### src/rtl/crypt_pkg.sv
// Shared definitions for the crypt stream controller: state encoding,
// default widths and the mode select constants.
package crypt_pkg;

    localparam int DEF_DATA_W = 8;
    localparam int DEF_CNT_W  = 16;

    localparam logic MODE_ENC = 1'b0;
    localparam logic MODE_DEC = 1'b1;

    typedef enum logic [1:0] {
        ST_NOKEY = 2'd0,
        ST_IDLE  = 2'd1,
        ST_PROC  = 2'd2,
        ST_HOLD  = 2'd3
    } state_t;

endpackage

### src/rtl/crypt_stream_ctrl_key_roll.sv
// Left-rotate of the working key by a fixed amount; ROT=0 passes the key through.
module key_roll #(
    parameter int DATA_W = 8,
    parameter int ROT    = 1
) (
    input  logic [DATA_W-1:0] key_cur,
    output logic [DATA_W-1:0] key_next
);

    // A shift by DATA_W yields zero, so ROT=0 collapses to the identity.
    assign key_next = (key_cur << ROT) | (key_cur >> (DATA_W - ROT));

endmodule

### src/rtl/crypt_stream_ctrl.sv
// Byte-stream sequencer sharing one encrypter/decrypter pair with a session key.
//
// state    | meaning
// ---------+-----------------------------------------------------------
// ST_NOKEY | no session key; input blocked, waiting for key_load
// ST_IDLE  | key present; ready for a byte, key reload or key clear
// ST_PROC  | datapath inputs held stable for one full cycle
// ST_HOLD  | result presented on out_data until out_ready
module crypt_stream_ctrl
    import crypt_pkg::*;
#(
    parameter int DATA_W = DEF_DATA_W,
    parameter int ROT    = 1,
    parameter int CNT_W  = DEF_CNT_W
) (
    input  logic              clk,
    input  logic              reset,
    input  logic              key_load,
    input  logic [DATA_W-1:0] key_in,
    input  logic              key_clear,
    input  logic              mode,
    input  logic              roll_en,
    input  logic              in_valid,
    output logic              in_ready,
    input  logic [DATA_W-1:0] in_data,
    output logic [DATA_W-1:0] dp_message,
    output logic [DATA_W-1:0] dp_key,
    input  logic [DATA_W-1:0] enc_result,
    input  logic [DATA_W-1:0] dec_result,
    output logic              out_valid,
    input  logic              out_ready,
    output logic [DATA_W-1:0] out_data,
    output logic              key_valid,
    output logic              key_err,
    output logic [CNT_W-1:0]  byte_count
);

    state_t             state_q, state_d;
    logic [DATA_W-1:0]  sess_key_q, sess_key_d;
    logic [DATA_W-1:0]  work_key_q, work_key_d;
    logic [DATA_W-1:0]  msg_q, msg_d;
    logic               mode_q, mode_d;
    logic               roll_q, roll_d;
    logic [DATA_W-1:0]  out_data_q, out_data_d;
    logic [CNT_W-1:0]   cnt_q, cnt_d;
    logic               key_err_q, key_err_d;
    logic [DATA_W-1:0]  work_key_rot;

    key_roll #(
        .DATA_W (DATA_W),
        .ROT    (ROT)
    ) u_key_roll (
        .key_cur  (work_key_q),
        .key_next (work_key_rot)
    );

    // State and datapath registers with synchronous reset.
    always_ff @(posedge clk) begin
        if (reset) begin
            state_q    <= ST_NOKEY;
            sess_key_q <= '0;
            work_key_q <= '0;
            msg_q      <= '0;
            mode_q     <= 1'b0;
            roll_q     <= 1'b0;
            out_data_q <= '0;
            cnt_q      <= '0;
            key_err_q  <= 1'b0;
        end else begin
            state_q    <= state_d;
            sess_key_q <= sess_key_d;
            work_key_q <= work_key_d;
            msg_q      <= msg_d;
            mode_q     <= mode_d;
            roll_q     <= roll_d;
            out_data_q <= out_data_d;
            cnt_q      <= cnt_d;
            key_err_q  <= key_err_d;
        end
    end

    // Next-state and register update logic.
    always_comb begin
        state_d    = state_q;
        sess_key_d = sess_key_q;
        work_key_d = work_key_q;
        msg_d      = msg_q;
        mode_d     = mode_q;
        roll_d     = roll_q;
        out_data_d = out_data_q;
        cnt_d      = cnt_q;
        key_err_d  = 1'b0;

        case (state_q)
            ST_NOKEY: begin
                if (key_load) begin
                    sess_key_d = key_in;
                    work_key_d = key_in;
                    cnt_d      = '0;
                    state_d    = ST_IDLE;
                end
            end
            ST_IDLE: begin
                if (in_valid) begin
                    // A byte handshake wins; a simultaneous key request is refused
                    // so the byte is processed with the key it arrived under.
                    msg_d     = in_data;
                    mode_d    = mode;
                    roll_d    = roll_en;
                    key_err_d = key_load | key_clear;
                    state_d   = ST_PROC;
                end else if (key_load) begin
                    sess_key_d = key_in;
                    work_key_d = key_in;
                    cnt_d      = '0;
                end else if (key_clear) begin
                    sess_key_d = '0;
                    work_key_d = '0;
                    state_d    = ST_NOKEY;
                end
            end
            ST_PROC: begin
                out_data_d = (mode_q == MODE_DEC) ? dec_result : enc_result;
                key_err_d  = key_load | key_clear;
                state_d    = ST_HOLD;
            end
            ST_HOLD: begin
                key_err_d = key_load | key_clear;
                if (out_ready) begin
                    cnt_d = cnt_q + {{(CNT_W-1){1'b0}}, 1'b1};
                    if (roll_q) begin
                        work_key_d = work_key_rot;
                    end
                    state_d = ST_IDLE;
                end
            end
            default: begin
                state_d = ST_NOKEY;
            end
        endcase
    end

    assign in_ready   = (state_q == ST_IDLE);
    assign out_valid  = (state_q == ST_HOLD);
    assign key_valid  = (state_q != ST_NOKEY);
    assign dp_message = msg_q;
    assign dp_key     = work_key_q;
    assign out_data   = out_data_q;
    assign key_err    = key_err_q;
    assign byte_count = cnt_q;

endmodule

### config.mk
export PLATFORM = asap7
export DESIGN_NAME = crypt_stream_ctrl
export DESIGN_NICKNAME = d
export VERILOG_FILES = /design/src/rtl/crypt_pkg.sv /design/src/rtl/crypt_stream_ctrl_key_roll.sv /design/src/rtl/crypt_stream_ctrl.sv
export SDC_FILE = /design/constraint.sdc
export NUM_CORES = 1
export LEC_CHECK = 0
export ABC_CLOCK_PERIOD_IN_PS = 300
export BUFFER_PORTS_ARGS = -buffer_cell BUFx4_ASAP7_75t_R
export CORE_MARGIN = 1.2
export CORE_UTILIZATION = 40
export CORNER = TC
export DETAILED_ROUTE_END_ITERATION = 16
export PLACE_DENSITY = 0.63
export SETUP_SLACK_MARGIN = 20.0
export SKIP_CTS_REPAIR_TIMING = 1
export SLEW_MARGIN = 20
export SYNTH_ARGS = -nofsm -noshare
export SYNTH_HDL_FRONTEND = slang
export SYNTH_SLANG_ARGS = --single-unit
### constraint.sdc
# times in ps, capacitances in fF
create_clock -name clk -period 300 [get_ports clk]
set_input_delay 15 -clock clk [delete_from_list [all_inputs] [get_ports clk]]
set_output_delay 15 -clock clk [all_outputs]
set_load 2 [all_outputs]
## After elaboration in Yosys (flattened, before gate mapping)

Cells that the tools add are included.

| operators by class | value |
|---|---|
| muxes and demuxes | 20 |
| equal/unequal tests | 10 |
| bitwise operators | 2 |
| add/sub/neg operators | 1 |
| reductions and logical operators | 8 |

Operators by type and width:

| kind | number |
|---|---|
| $mux W8 | 7 |
| $mux W16 | 3 |
| $pmux W16 S3 | 1 |
| $pmux W8 S3 | 1 |
| $add A16 B1 Y16 const B | 1 |
| $mux W2 | 5 |
| $ne A3 B3 Y1 const B | 3 |
| $or A8 B1 Y8 | 1 |
| $pmux W2 S4 | 1 |
| $reduce_and A6 Y1 | 1 |
| $eq A2 B2 Y1 const B | 2 |
| $ne A2 B1 Y1 const B | 2 |
| $ne A2 B2 Y1 const B | 2 |
| $reduce_and A4 Y1 | 1 |
| $reduce_and A3 Y1 | 1 |
| $reduce_bool A3 Y1 | 1 |
| $eq A2 B1 Y1 const B | 1 |
| $logic_not A2 Y1 | 1 |
| $pmux W1 S2 | 1 |
| $reduce_and A2 Y1 | 1 |
| $reduce_bool A2 Y1 | 1 |
| $reduce_or A2 Y1 | 1 |
| $mux W1 | 1 |
| $or A1 B1 Y1 | 1 |

| storage, ports and cells | value |
|---|---|
| word-level logic and storage cells | 49 |
| flip-flop bits (word level) | 45 |

## Depth between registers and ports, before layout

Gate-level depths: netlist (run 1).

| logic depth | value |
|---|---|
| depth after elaboration | 4 |
| gate-level depth with buffers | 8 |
| depth with buffers taken out | 5 |

## Cells and area by module

A second synthesis (run 1) with hierarchy kept.

| unflattened totals | value |
|---|---|
| cell total of the unflattened synthesis | 269 |
| area total of the unflattened synthesis | 33.170 um^2 |

By module, submodules not included:

| module | cells each | sequential area each (um^2) | times used | area an instance (um^2) |
|---|---|---|---|---|
| crypt_stream_ctrl | 261 | 13.122 | 1 | 32.586 |
| key_roll | 8 | 0.000 | 1 | 0.583 |

## Worst setup path before layout (run 1)

Ideal clock, no wire load.

| path | value |
|---|---|
| kind | flip-flop to flip-flop |
| start | register cnt_q[8], in the netlist byte_count[8] |
| end | register cnt_q[15], in the netlist byte_count[15] |
| data arrival time | 251.0 ps |
| slack | 28.0 ps |
| cell stages (with the launch flop) | 6 |
| period minus slack after synthesis | 272.0 ps |
| data required time | 279.0 ps |
| path buffers | 0 |
| cell sequence | DFFHQNx1 -> OR4x1 -> OR4x1 -> OR4x1 -> OR4x1 -> OAI21x1 |

| between the ends | value |
|---|---|
| word-level cells in the longest chain between the ends | 3 |

RTL lines:

| item | RTL line | text |
|---|---|---|
| start: declaration | crypt_stream_ctrl.sv:45 | `logic [CNT_W-1:0] cnt_q, cnt_d;` |
| start signal: assignment | crypt_stream_ctrl.sv:77 | `cnt_q <= cnt_d;` |
| $add A16 B1 Y16 | crypt_stream_ctrl.sv:130 | `cnt_d = cnt_q + {{(CNT_W-1){1'b0}}, 1'b1};` |
| $mux W16 | crypt_stream_ctrl.sv:129 | `if (out_ready) begin` |
| $pmux W16 S3 | crypt_stream_ctrl.sv:94 | `case (state_q)` |

Every way passes these cells. The select of a mux whose other input is x is not followed.
A chain may end at the register's enable or synchronous reset.

## Final worst setup path (run 1)

| path | value |
|---|---|
| start | register cnt_q[9], in the netlist byte_count[9] |
| end | register cnt_q[15], in the netlist byte_count[15] |

The elaborated chain is that of the path after synthesis.

==> metrics.json, run 1 <==
{
  "synth.distinct_cells": {"value": 29},
  "max_slew_margin": {"value": 0.558},
  "placement_rows": {"value": 33},
  "final_hold_fails": {"value": 0},
  "ctsLongestPathBuffers": {"value": 2},
  "synth_seq_cells": {"value": 45},
  "totalWireLength": {"value": 727, "unit": "um"},
  "tritoncts": {"value": "done"},
  "place.detailed.hpwl": {"value": 531, "unit": "um"},
  "grt_usage": {"value": 0.0640},
  "crit-reg2reg-launch": {"value": "byte_count[9]"},
  "least_margin_pin_slew": {"value": 142, "unit": "ps"},
  "vias_per_cell": {"value": 6.02},
  "cp_data_required_time": {"value": 341, "unit": "ps"},
  "critical_path_arrival": {"value": 312, "unit": "ps"},
  "area_growth_syn_to_layout": {"value": 40.8, "unit": "%"},
  "crit_end": {"value": "byte_count[15]"},
  "layout_min_cycle_time": {"value": 271, "unit": "ps"},
  "worst-setup-path-type": {"value": "register to register"},
  "worstRegToRegCells": {"value": 5},
  "final_setup_viols": {"value": 0},
  "reg2reg_to": {"value": "byte_count[15]"},
  "grt_pass1_vias": {"value": 2606},
  "global_route_wire_length_before_repair": {"value": 1160, "unit": "um"},
  "path_max_fanout": {"value": 4},
  "setup_skew_after_layout": {"value": 6.30, "unit": "ps"},
  "leading_post_synthesis_cells_by_cell_area": {"value": "DFFHQNx1_ASAP7_75t_R, NAND2x1_ASAP7_75t_R, INVx1_ASAP7_75t_R"},
  "ys.flop_type": {"value": "DFFHQNx1_ASAP7_75t_R"},
  "root_buffer": {"value": "BUFx2_ASAP7_75t_R"},
  "startpoint": {"value": "byte_count[9]"},
  "crit_path_start_kind": {"value": "register"},
  "die_y": {"value": 11.6, "unit": "um"},
  "most-common-layout-cells": {"value": "BUFx4_ASAP7_75t_R, INVx1_ASAP7_75t_R, DFFHQNx1_ASAP7_75t_R, BUFx2_ASAP7_75t_R, NAND2x1_ASAP7_75t_R"},
  "io_buffers": {"value": 83},
  "grt_remaining_overflow": {"value": 0},
  "skew_pair_late_insertion_delay": {"value": 57, "unit": "ps"},
  "fin_crit_sh": {"value": 0.902},
  "synthCells": {"value": 270},
  "most_common_cell_after_layout_fill_and_taps_aside": {"value": "BUFx4_ASAP7_75t_R"},
  "vias": {"value": 2758},
  "finalNetCount": {"value": 431},
  "layout-drive-gt1-share": {"value": 0.464},
  "place_area": {"value": 43.5, "unit": "um2"},
  "die-area": {"value": 134, "unit": "um2"},
  "grt_start_max_net_pins": {"value": 24},
  "fp.coreArea": {"value": 81.3, "unit": "um2"},
  "netlist.area_leader.share": {"value": 0.390},
  "synth_nets": {"value": 310},
  "cts-buffers-inserted": {"value": 5},
  "detailedPlace.worstSlack": {"value": 23.8, "unit": "ps"},
  "worst_ir_drop_vdd": {"value": 2.70, "unit": "mV"},
  "globalplace.congestion": {"value": 0.546},
  "clk_transition_reported_paths": {"value": 44, "unit": "ps"},
  "detailed_router_s_first_iteration_violation_count": {"value": 56},
  "number_of_drc_violations_after_detailed_routing": {"value": 0},
  "die_x": {"value": 11.6, "unit": "um"},
  "synth-async-reset-ratio": {"value": 0},
  "initial_core_utilization": {"value": 0.414},
  "share_of_synthesized_area_occupied_by_flip_flops_and_latches": {"value": 0.390},
  "numClockSinks": {"value": 45},
  "p_leak": {"value": 46.1, "unit": "nW"},
  "max_slew_violation_total_from_the_final_report": {"value": 0},
  "powerDensity": {"value": 8540, "unit": "nW/um2"},
  "final_antenna_net_count": {"value": 0},
  "htree_levels": {"value": 2},
  "ys_warn_count": {"value": 1},
  "route.detailed.wl_per_inst": {"value": 1.59, "unit": "um"},
  "rrSetupSlack": {"value": 29, "unit": "ps"},
  "fmax": {"value": 3690, "unit": "MHz"},
  "yosysTopAreaCell": {"value": "DFFHQNx1_ASAP7_75t_R"},
  "drv.max_cap_violation_count": {"value": 0},
  "final_cell_area": {"value": 47.4, "unit": "um2"},
  "min_path_type": {"value": "input pin to register"},
  "status": {"value": "finished clean"},
  "final_critical_path_setup_slack": {"value": 29.4, "unit": "ps"},
  "drt_pre_antenna_iters": {"value": 4},
  "post_synthesis_mean_instance_area": {"value": 0.125, "unit": "um2"},
  "setup_repair_after_global_routing_missed_its_margin": {"value": "false"},
  "finalSetupTns": {"value": 0, "unit": "ps"},
  "worst_setup_path_end_kind": {"value": "register"},
  "synth_area": {"value": 33.6, "unit": "um2"},
  "n_antenna_cell": {"value": 0},
  "top_level_ports": {"value": 84}
}
power by group:
group	leakage (nW)	switching, mW	internal (mW)
Combinational	34.7	0.0370	0.0510
Sequential	10.1	0.00882	0.189
Clock	1.27	0.0606	0.0575
kinds of logic (layout without fill, tap and decap cells):
family	count (synthesis)	count (layout)	share of synthesized area
simple gates	86	86	0.241
compound gates	61	61	0.239
flops	45	45	0.390
xor+xnor	2	2	0.00954
buf+inv	76	198	0.121
worst min-delay path by stage:
stage | start | endpoint | depth (start not counted)
final | enc_result[5] | out_data[5] | 4
after global routing | enc_result[1] | out_data[1] | 4
after CTS | reset | state_q[1] | 2
after detailed placement | reset | state_q[1] | 2
after global placement | reset | state_q[1] | 2
after floorplan | reset | byte_count[15] | 2
critical path: stages (launching register included):
cell and delay (ps):
DFFHQNx1_ASAP7_75t_R 65, OR4x1_ASAP7_75t_R 51, OR4x1_ASAP7_75t_R 41, OR4x1_ASAP7_75t_R 45, OR4x1_ASAP7_75t_R 43, OAI21x1_ASAP7_75t_R 10
cell usage after synthesis (all sizes together), types with 6 or more instances:
library cell  number
OR4                8
OA211             20
AND3              22
NAND2             32
INV               60
DFFHQN            45
BUF               16
AOI211             9
AO221              8
OR3                6
AO21              11
layer usage:
| metal | track usage | wire [um] | vias to the layer above |
|---|---|---|---|
| M2 | 0.134 | 285 | 1411 |
| M4 | 0.0391 | 69 | 45 |
| M1 | - | - | 1151 |
| M3 | 0.120 | 334 | 151 |
| M7 | 0 | 0 | - |
| M6 | 0 | 0 | 0 |
| M5 | 0.0226 | 37 | 0 |
state kept, by name, summed over array words and instances, names as in the netlist:
name        cells
byte_count     16
dp_key          8
dp_message      8
out_data        8
state_q         2
key_err         1
mode_q          1
roll_q          1
final cells by class:
| class | instances | area (um2) |
|---|---|---|
| Multi-Input combinational cell | 149 | 16.5 |
| Clock buffer | 7 | 0.919 |
| Timing Repair Buffer | 130 | 12.2 |
| Fill cell | 455 | 34.0 |
| Tap cell | 66 | 1.92 |
| Inverter | 60 | 2.65 |
| Clock inverter | 1 | 0.0729 |
| Sequential cell | 45 | 13.2 |
metrics by stage:
step,utilization,instances,hold slack [ps],power (mW)
after CTS,0.547,420,-22.4,0.398
after detailed placement,0.535,412,47.9,0.286
after floorplan,-,270,27.0,0.254
after global routing,0.582,458,0.0373,0.415
final,0.582,458,0.835,0.404
after global placement,0.535,412,47.9,0.286
Note: power is estimated with default switching activity, not from simulation.
==> run 2, diff against run 1 <==
--- a/config.mk
+++ b/config.mk
@@ -11,6 +11,7 @@
 export CORE_UTILIZATION = 40
 export CORNER = TC
 export DETAILED_ROUTE_END_ITERATION = 16
+export MAX_ROUTING_LAYER = M5
 export PLACE_DENSITY = 0.63
 export SETUP_SLACK_MARGIN = 20.0
 export SKIP_CTS_REPAIR_TIMING = 1
==> run 2 against run 1 <==
- clock skew fell by 0.35 ps
- final cell count grew 3.3%
- global-route usage is 2.0 points higher
- sequential share of layout area decreased by 0.65 points
- largest power group unchanged
==> metrics.json, run 2 (synthesized netlist as in run 1, its figures left out) <==
{
  "globalplace.congestion": {"value": 0.586, "change": "+7.2%"},
  "crit_top_cell": {"value": "OR4x1_ASAP7_75t_R"},
  "min_path_type": {"value": "input pin to register"},
  "most_common_cell_after_layout_fill_and_taps_aside": {"value": "BUFx4_ASAP7_75t_R"},
  "report.power.total": {"value": 0.407, "unit": "mW", "change": "+0.61%"},
  "placement_rows": {"value": 33, "change": "unchanged"},
  "max_slew_violation_total_from_the_final_report": {"value": 0, "change": "unchanged"},
  "n_antenna_cell": {"value": 0, "change": "unchanged"},
  "grt_pass1_vias": {"value": 2606, "change": "unchanged"},
  "die_y": {"value": 11.6, "unit": "um", "change": "unchanged"},
  "totalWireLength": {"value": 737, "unit": "um", "change": "+1.4%"},
  "largest_register_ffs": {"value": 16, "change": "unchanged"},
  "fillers": {"value": 460, "change": "+1.1%"},
  "layoutNonFillerInstCount": {"value": 473, "change": "+3.3%"},
  "final_hold_fails": {"value": 0, "change": "unchanged"},
  "internal_power": {"value": 0.297, "unit": "mW", "change": "-0.37%"},
  "vias_per_cell": {"value": 5.96, "change": "-0.99%"},
  "global_route_wire_length_before_repair": {"value": 1170, "unit": "um", "change": "+1.1%"},
  "grt_usage": {"value": 0.0845, "change": "+0.0205"},
  "top_level_ports": {"value": 84, "change": "unchanged"},
  "die-area": {"value": 134, "unit": "um2", "change": "unchanged"},
  "reg2reg_to": {"value": "byte_count[15]"},
  "most-common-layout-cells": {"value": "BUFx4_ASAP7_75t_R, INVx1_ASAP7_75t_R, BUFx2_ASAP7_75t_R, DFFHQNx1_ASAP7_75t_R, NAND2x1_ASAP7_75t_R"},
  "htree_levels": {"value": 2, "change": "unchanged"},
  "layout_min_cycle_time": {"value": 272, "unit": "ps", "change": "+1.70 ps"},
  "worst_setup_path_end_kind": {"value": "register"},
  "drt_pre_antenna_iters": {"value": 4, "change": "unchanged"},
  "detailroute.wirelength.m3": {"value": 337, "unit": "um", "change": "+0.90%"},
  "drv.max_cap_violation_count": {"value": 0, "change": "unchanged"},
  "clock_power_share": {"value": 0.287, "change": "-0.005"},
  "p_leak": {"value": 47.5, "unit": "nW", "change": "+3.0%"},
  "area_growth_syn_to_layout": {"value": 44.2, "unit": "%"},
  "finalNetCount": {"value": 446, "change": "+3.5%"},
  "startpoint": {"value": "byte_count[9]"},
  "worst-setup-path-type": {"value": "register to register"},
  "final_antenna_net_count": {"value": 0, "change": "unchanged"},
  "final_critical_path_setup_slack": {"value": 27.7, "unit": "ps", "change": "-1.70 ps"},
  "critical-path-slowest-cell": {"value": "DFFHQNx1_ASAP7_75t_R"},
  "critical_path_arrival": {"value": 315, "unit": "ps", "change": "+3 ps"},
  "finalCoreUtilization": {"value": 0.596, "change": "+0.0140"},
  "setup_skew_after_layout": {"value": 5.95, "unit": "ps", "change": "-0.349 ps"},
  "hold_path_startpoint": {"value": "key_load"},
  "clk_transition_reported_paths": {"value": 45, "unit": "ps", "change": "about the same"},
  "layout-drive-gt1-share": {"value": 0.484, "change": "+0.0197"},
  "cp_data_required_time": {"value": 342, "unit": "ps", "change": "about the same"},
  "crit_chain": {"value": "OR4x1 > OR4x1 > OR4x1 > OR4x1 > OAI21x1"},
  "final_cell_area": {"value": 48.5, "unit": "um2", "change": "+2.4%"},
  "number_of_drc_violations_after_detailed_routing": {"value": 0, "change": "unchanged"},
  "worst_ir_drop_vdd": {"value": 2.96, "unit": "mV", "change": "+9.6%"},
  "switchingPower": {"value": 0.110, "unit": "mW", "change": "+3.4%"},
  "detailed_router_s_first_iteration_violation_count": {"value": 61, "change": "+8.9%"},
  "place.detailed.hpwl": {"value": 527, "unit": "um", "change": "-0.64%"},
  "worstRegToRegCells": {"value": 5, "change": "unchanged"},
  "detailroute.wirelength.m4": {"value": 62, "unit": "um", "change": "-10%"},
  "initial_core_utilization": {"value": 0.414, "change": "unchanged"},
  "root_buffer": {"value": "BUFx2_ASAP7_75t_R"},
  "finalSetupTns": {"value": 0, "unit": "ps", "change": "unchanged"},
  "grt_remaining_overflow": {"value": 0, "change": "unchanged"},
  "power.share.combinational": {"value": 0.226, "change": "+0.008"},
  "path_max_fanout": {"value": 4, "change": "unchanged"},
  "die_x": {"value": 11.6, "unit": "um", "change": "unchanged"},
  "detailedPlace.worstSlack": {"value": 24.7, "unit": "ps", "change": "+0.900 ps"},
  "final_setup_viols": {"value": 0, "change": "unchanged"},
  "detail_route.wirelength.m2": {"value": 300, "unit": "um", "change": "+5.3%"},
  "grt_start_max_net_pins": {"value": 24, "change": "unchanged"},
  "powerDensity": {"value": 8390, "unit": "nW/um2", "change": "-1.8%"},
  "switching_share": {"value": 0.270, "change": "+0.00718"},
  "numClockSinks": {"value": 45, "change": "unchanged"},
  "ff_latch_area": {"value": 13.2, "unit": "um2", "change": "unchanged"},
  "pwr-share-seq": {"value": 0.487, "change": "-0.003"},
  "multi_input_area": {"value": 16.5, "unit": "um2", "change": "+0.35%"},
  "setup_repair_after_global_routing_missed_its_margin": {"value": "false"},
  "worst_path_largest_cell_delay": {"value": 66, "unit": "ps", "change": "about the same"},
  "worst_hold_slack": {"value": 3.95, "unit": "ps", "change": "+3.12 ps"},
  "max_slew_margin": {"value": 0.560, "change": "+0.00245"},
  "least_margin_pin_slew": {"value": 141, "unit": "ps", "change": "-0.785 ps"},
  "fp.coreArea": {"value": 81.3, "unit": "um2", "change": "unchanged"},
  "route.detailed.wl_per_inst": {"value": 1.56, "unit": "um", "change": "-1.8%"},
  "crit_path_start_kind": {"value": "register"},
  "min_delay_path_depth": {"value": 5, "change": "+1"},
  "vias": {"value": 2820, "change": "+2.2%"},
  "rrSetupSlack": {"value": 28, "unit": "ps", "change": "-2 ps"},
  "ctsLongestPathBuffers": {"value": 2, "change": "unchanged"},
  "tritoncts": {"value": "done"},
  "dp.cells": {"value": 412, "change": "unchanged"},
  "fmax": {"value": 3670, "unit": "MHz", "change": "-0.63%"},
  "cts-buffers-inserted": {"value": 5, "change": "unchanged"},
  "place_area": {"value": 43.5, "unit": "um2", "change": "unchanged"},
  "fin_crit_sh": {"value": 0.908, "change": "+0.00568"},
  "status": {"value": "finished clean"},
  "crit-reg2reg-launch": {"value": "byte_count[9]"},
  "skew_pair_late_insertion_delay": {"value": 58, "unit": "ps", "change": "about the same"},
  "hold_path_end": {"value": "byte_count[15]"},
  "io_buffers": {"value": 83, "change": "unchanged"}
}
==> run 2: changes by cell type in the layout (fill, tap and decap cells not counted), sizes merged <==
cell	delta
BUF	+14
INV	+1
==> run 2: layer usage <==
layer / GRT usage / share of wire / up-vias
M7: - / 0 / -
M6: - / 0 / 0
M5: 0.0263 / 0.050 / 0
M4: 0.0320 / 0.084 / 46
M3: 0.114 / 0.46 / 148
M2: 0.148 / 0.41 / 1445
M1: - / - / 1181
==> run 2: critical path, delay by kind of cell (launching register included) <==
kind,cells,cell delay (ps)
DFF,1,66
and+or+nand+nor,4,181
AOI/OAI and AO/OA,1,10
==> run 2: worst max-delay path by stage <==
stage	to	slack, ps	cells past startpoint
after floorplan	byte_count[15]	28	5
final	byte_count[15]	28	5
after global routing	dp_key[2]	21	5
after detailed placement	byte_count[12]	25	5
after global placement	byte_count[15]	30	5
after CTS	byte_count[12]	16	5
==> run 2: power groups by stage <==
stage | sequential, mW | combinational [mW] | clock [mW]
after floorplan | 0.203 | 0.0516 | 0
after global placement | 0.207 | 0.0793 | 0
after detailed placement | 0.207 | 0.0796 | 0
after CTS | 0.198 | 0.0800 | 0.119
after global routing | 0.199 | 0.0969 | 0.124
final | 0.198 | 0.0918 | 0.117
==> run 2: cell type report <==
class	instances	area share
Tap cell	66	0.0397
Multi-Input combinational cell	149	0.341
Clock inverter	2	0.00361
Sequential cell	45	0.271
Timing Repair Buffer	145	0.274
Inverter	60	0.0547
Clock buffer	6	0.0165
==> run 3, diff against run 2 <==
--- a/config.mk
+++ b/config.mk
@@ -5,16 +5,17 @@
 export SDC_FILE = /design/constraint.sdc
 export NUM_CORES = 1
 export LEC_CHECK = 0
-export ABC_CLOCK_PERIOD_IN_PS = 300
+export ABC_CLOCK_PERIOD_IN_PS = 230
 export BUFFER_PORTS_ARGS = -buffer_cell BUFx4_ASAP7_75t_R
 export CORE_MARGIN = 1.2
 export CORE_UTILIZATION = 40
 export CORNER = TC
 export DETAILED_ROUTE_END_ITERATION = 16
 export MAX_ROUTING_LAYER = M5
-export PLACE_DENSITY = 0.63
-export SETUP_SLACK_MARGIN = 20.0
+export PLACE_DENSITY = 0.65
+export SETUP_SLACK_MARGIN = 50.0
 export SKIP_CTS_REPAIR_TIMING = 1
+export SKIP_LAST_GASP = 1
 export SLEW_MARGIN = 20
 export SYNTH_ARGS = -nofsm -noshare
 export SYNTH_HDL_FRONTEND = slang
==> constraint.sdc (replaced) <==
# times in ps, capacitances in fF
create_clock -name clk -period 230 [get_ports clk]
set_input_delay 11.5 -clock clk [delete_from_list [all_inputs] [get_ports clk]]
set_output_delay 11.5 -clock clk [all_outputs]
set_load 2 [all_outputs]
==> run 3 against run 2 <==
- the flow now finishes with violations (negative setup slack)
- die area stayed put
- fmax is 7.4% higher
- via count is 5.1% higher
- clock-buffer cell count is 1 higher
- design area is 9.9% higher
- first-iteration DRC count is 25% higher
- total power is 24% higher
- largest power group unchanged
==> metrics.json, run 3 (synthesized netlist as in run 1, its figures left out) <==
{
  "status": {"value": "complete, but fails checks"},
  "fmax": {"value": 3940, "unit": "MHz", "change": "+7.4%"},
  "crit-reg2reg-launch": {"value": "state_q[0]"},
  "layout-drive-gt1-share": {"value": 0.569, "change": "+0.0848"},
  "vias_per_cell": {"value": 5.82, "change": "-2.4%"},
  "fp.coreArea": {"value": 81.3, "unit": "um2", "change": "unchanged"},
  "skew_pair_late_insertion_delay": {"value": 55, "unit": "ps", "change": "-3 ps"},
  "grt_pass1_vias": {"value": 2676, "change": "+2.7%"},
  "worst_setup_path_end_kind": {"value": "register"},
  "numClockSinks": {"value": 45, "change": "unchanged"},
  "global_route_wire_length_before_repair": {"value": 1170, "unit": "um", "change": "unchanged"},
  "violations": {"value": "negative setup slack"},
  "grt_remaining_overflow": {"value": 0, "change": "unchanged"},
  "most_common_cell_after_layout_fill_and_taps_aside": {"value": "BUFx4_ASAP7_75t_R"},
  "fin_crit_sh": {"value": 1.10, "change": "+0.195"},
  "pwr-share-seq": {"value": 0.506, "change": "+0.019"},
  "place.detailed.hpwl": {"value": 566, "unit": "um", "change": "+7.3%"},
  "finalCoreUtilization": {"value": 0.656, "change": "+0.0592"},
  "drv.max_cap_violation_count": {"value": 0, "change": "unchanged"},
  "final_setup_viols": {"value": 27, "change": "+27"},
  "final_hold_fails": {"value": 0, "change": "unchanged"},
  "dp.cells": {"value": 437, "change": "+6.1%"},
  "root_buffer": {"value": "BUFx2_ASAP7_75t_R"},
  "layoutNonFillerInstCount": {"value": 509, "change": "+7.6%"},
  "max_slew_violation_total_from_the_final_report": {"value": 0, "change": "unchanged"},
  "die_x": {"value": 11.6, "unit": "um", "change": "unchanged"},
  "number_of_drc_violations_after_detailed_routing": {"value": 0, "change": "unchanged"},
  "die_y": {"value": 11.6, "unit": "um", "change": "unchanged"},
  "worst_ir_drop_vdd": {"value": 2.74, "unit": "mV", "change": "-7.3%"},
  "setup_repair_after_global_routing_missed_its_margin": {"value": "true"},
  "path_max_fanout": {"value": 8, "change": "+4"},
  "final_antenna_net_count": {"value": 0, "change": "unchanged"},
  "rrSetupSlack": {"value": -24, "unit": "ps", "change": "-51 ps"},
  "worst-setup-path-type": {"value": "register to register"},
  "detailroute.wirelength.m4": {"value": 75, "unit": "um", "change": "+21%"},
  "switchingPower": {"value": 0.141, "unit": "mW", "change": "+28%"},
  "area_growth_syn_to_layout": {"value": 58.5, "unit": "%"},
  "detailed_router_s_first_iteration_violation_count": {"value": 76, "change": "+25%"},
  "globalplace.congestion": {"value": 0.568, "change": "-3.0%"},
  "largest_register_ffs": {"value": 16, "change": "unchanged"},
  "ctsLongestPathBuffers": {"value": 2, "change": "unchanged"},
  "n_antenna_cell": {"value": 0, "change": "unchanged"},
  "htree_levels": {"value": 2, "change": "unchanged"},
  "least_margin_pin_slew": {"value": 70.1, "unit": "ps", "change": "-70.6 ps"},
  "crit_path_start_kind": {"value": "register"},
  "grt_start_max_net_pins": {"value": 24, "change": "unchanged"},
  "power.share.combinational": {"value": 0.284, "change": "+0.058"},
  "critical-path-slowest-cell": {"value": "DFFHQNx2_ASAP7_75t_R"},
  "cts-buffers-inserted": {"value": 5, "change": "unchanged"},
  "crit_chain": {"value": "BUFx3 > OR4x1 > AND3x4 > NAND2x1 > AND3x1"},
  "setup_skew_after_layout": {"value": 4.57, "unit": "ps", "change": "-1.38 ps"},
  "clock_power_share": {"value": 0.210, "change": "-0.077"},
  "multi_input_area": {"value": 17.6, "unit": "um2", "change": "+6.4%"},
  "final_cell_area": {"value": 53.3, "unit": "um2", "change": "+9.9%"},
  "grt_usage": {"value": 0.0847, "change": "+0.000248"},
  "startpoint": {"value": "state_q[0]"},
  "final_critical_path_setup_slack": {"value": -23.6, "unit": "ps", "change": "-51.2 ps"},
  "max_slew_margin": {"value": 0.781, "change": "+0.221"},
  "fillers": {"value": 466, "change": "+1.3%"},
  "cp_data_required_time": {"value": 273, "unit": "ps", "change": "-69 ps"},
  "vias": {"value": 2963, "change": "+5.1%"},
  "p_leak": {"value": 57.3, "unit": "nW", "change": "+21%"},
  "total_number_of_cells_along_the_worst_setup_path": {"value": 5, "change": "unchanged"},
  "cp.buffers_inverters": {"value": 1, "change": "+1"},
  "worstRegToRegCells": {"value": 5, "change": "unchanged"},
  "finalNetCount": {"value": 483, "change": "+8.3%"},
  "worst_path_largest_cell_delay": {"value": 81, "unit": "ps", "change": "+16 ps"},
  "finalSetupTns": {"value": -313, "unit": "ps", "change": "-313 ps"},
  "clk_transition_reported_paths": {"value": 40, "unit": "ps", "change": "-5 ps"},
  "internal_power": {"value": 0.365, "unit": "mW", "change": "+23%"},
  "totalWireLength": {"value": 820, "unit": "um", "change": "+11%"},
  "layout_min_cycle_time": {"value": 254, "unit": "ps", "change": "-18.8 ps"},
  "route.detailed.wl_per_inst": {"value": 1.61, "unit": "um", "change": "+3.4%"},
  "die-area": {"value": 134, "unit": "um2", "change": "unchanged"},
  "powerDensity": {"value": 9490, "unit": "nW/um2", "change": "+13%"},
  "placement_rows": {"value": 33, "change": "unchanged"},
  "place_area": {"value": 46.4, "unit": "um2", "change": "+6.7%"},
  "most-common-layout-cells": {"value": "BUFx4_ASAP7_75t_R, BUFx3_ASAP7_75t_R, INVx1_ASAP7_75t_R, BUFx2_ASAP7_75t_R, DFFHQNx1_ASAP7_75t_R"},
  "tritoncts": {"value": "done"},
  "detailroute.wirelength.m3": {"value": 391, "unit": "um", "change": "+16%"},
  "critical_path_arrival": {"value": 297, "unit": "ps", "change": "-18 ps"},
  "initial_core_utilization": {"value": 0.414, "change": "unchanged"},
  "crit_end": {"value": "dp_key[5]"},
  "ff_latch_area": {"value": 13.1, "unit": "um2", "change": "-0.11%"},
  "worst_path_dominant_cell_family": {"value": "simple AND/OR/NAND/NOR gates"},
  "min_path_type": {"value": "input pin to register"},
  "switching_share": {"value": 0.279, "change": "+0.00807"},
  "top_level_ports": {"value": 84, "change": "unchanged"},
  "drt_pre_antenna_iters": {"value": 4, "change": "unchanged"},
  "reg2reg_to": {"value": "dp_key[5]"},
  "detail_route.wirelength.m2": {"value": 324, "unit": "um", "change": "+8.0%"},
  "io_buffers": {"value": 83, "change": "unchanged"}
}
run 3: area by class of cell:
cell class,count,share of cell area
multi-input cells,152,0.330
clock buffers,7,0.0104
flip-flops and latches,45,0.246
repair buffers,179,0.322
well taps,66,0.0361
inverters,60,0.0550
run 3: layer usage:
metal,vias to the layer above,global-route usage,share of wire
M1,1261,-,-
M2,1495,0.147,0.40
M3,167,0.120,0.48
M4,40,0.0296,0.091
M5,0,0.0223,0.035
M6,0,-,0
M7,-,-,0
run 3: worst min-delay path by stage:
stage,startpoint,endpoint,slack [ps],depth (start not counted)
4_1_cts,reset,state_q[1],-21,2
2_1_floorplan,reset,byte_count[15],24,2
6_report,in_data[5],dp_message[5],6,3
3_3_place_gp,reset,state_q[1],45,2
3_5_place_dp,reset,state_q[1],46,2
5_1_grt,in_data[4],dp_message[4],2,3
run 3: stage by stage:
stage	power (mW)	hold WS, ps	setup WS (ps)
2_1_floorplan	0.341	23.5	-38.5
4_1_cts	0.484	-20.8	-28.5
3_3_place_gp	0.387	45.3	-22.4
6_report	0.506	5.73	-23.6
3_5_place_dp	0.387	45.7	-25.6
5_1_grt	0.522	2.01	-32.1
run 3: worst min-delay path, delay by kind of cell:
family	cells	cell delay [ps]
buf+inv	2	38
compound gates	1	30
run 3: power groups by stage:
stage | sequential [mW] | clock (mW) | combinational [mW]
after floorplan | 0.266 | 0 | 0.0751
after detailed placement | 0.268 | 0 | 0.120
after global routing | 0.257 | 0.114 | 0.151
final | 0.256 | 0.106 | 0.144
after global placement | 0.268 | 0 | 0.119
after CTS | 0.257 | 0.107 | 0.120
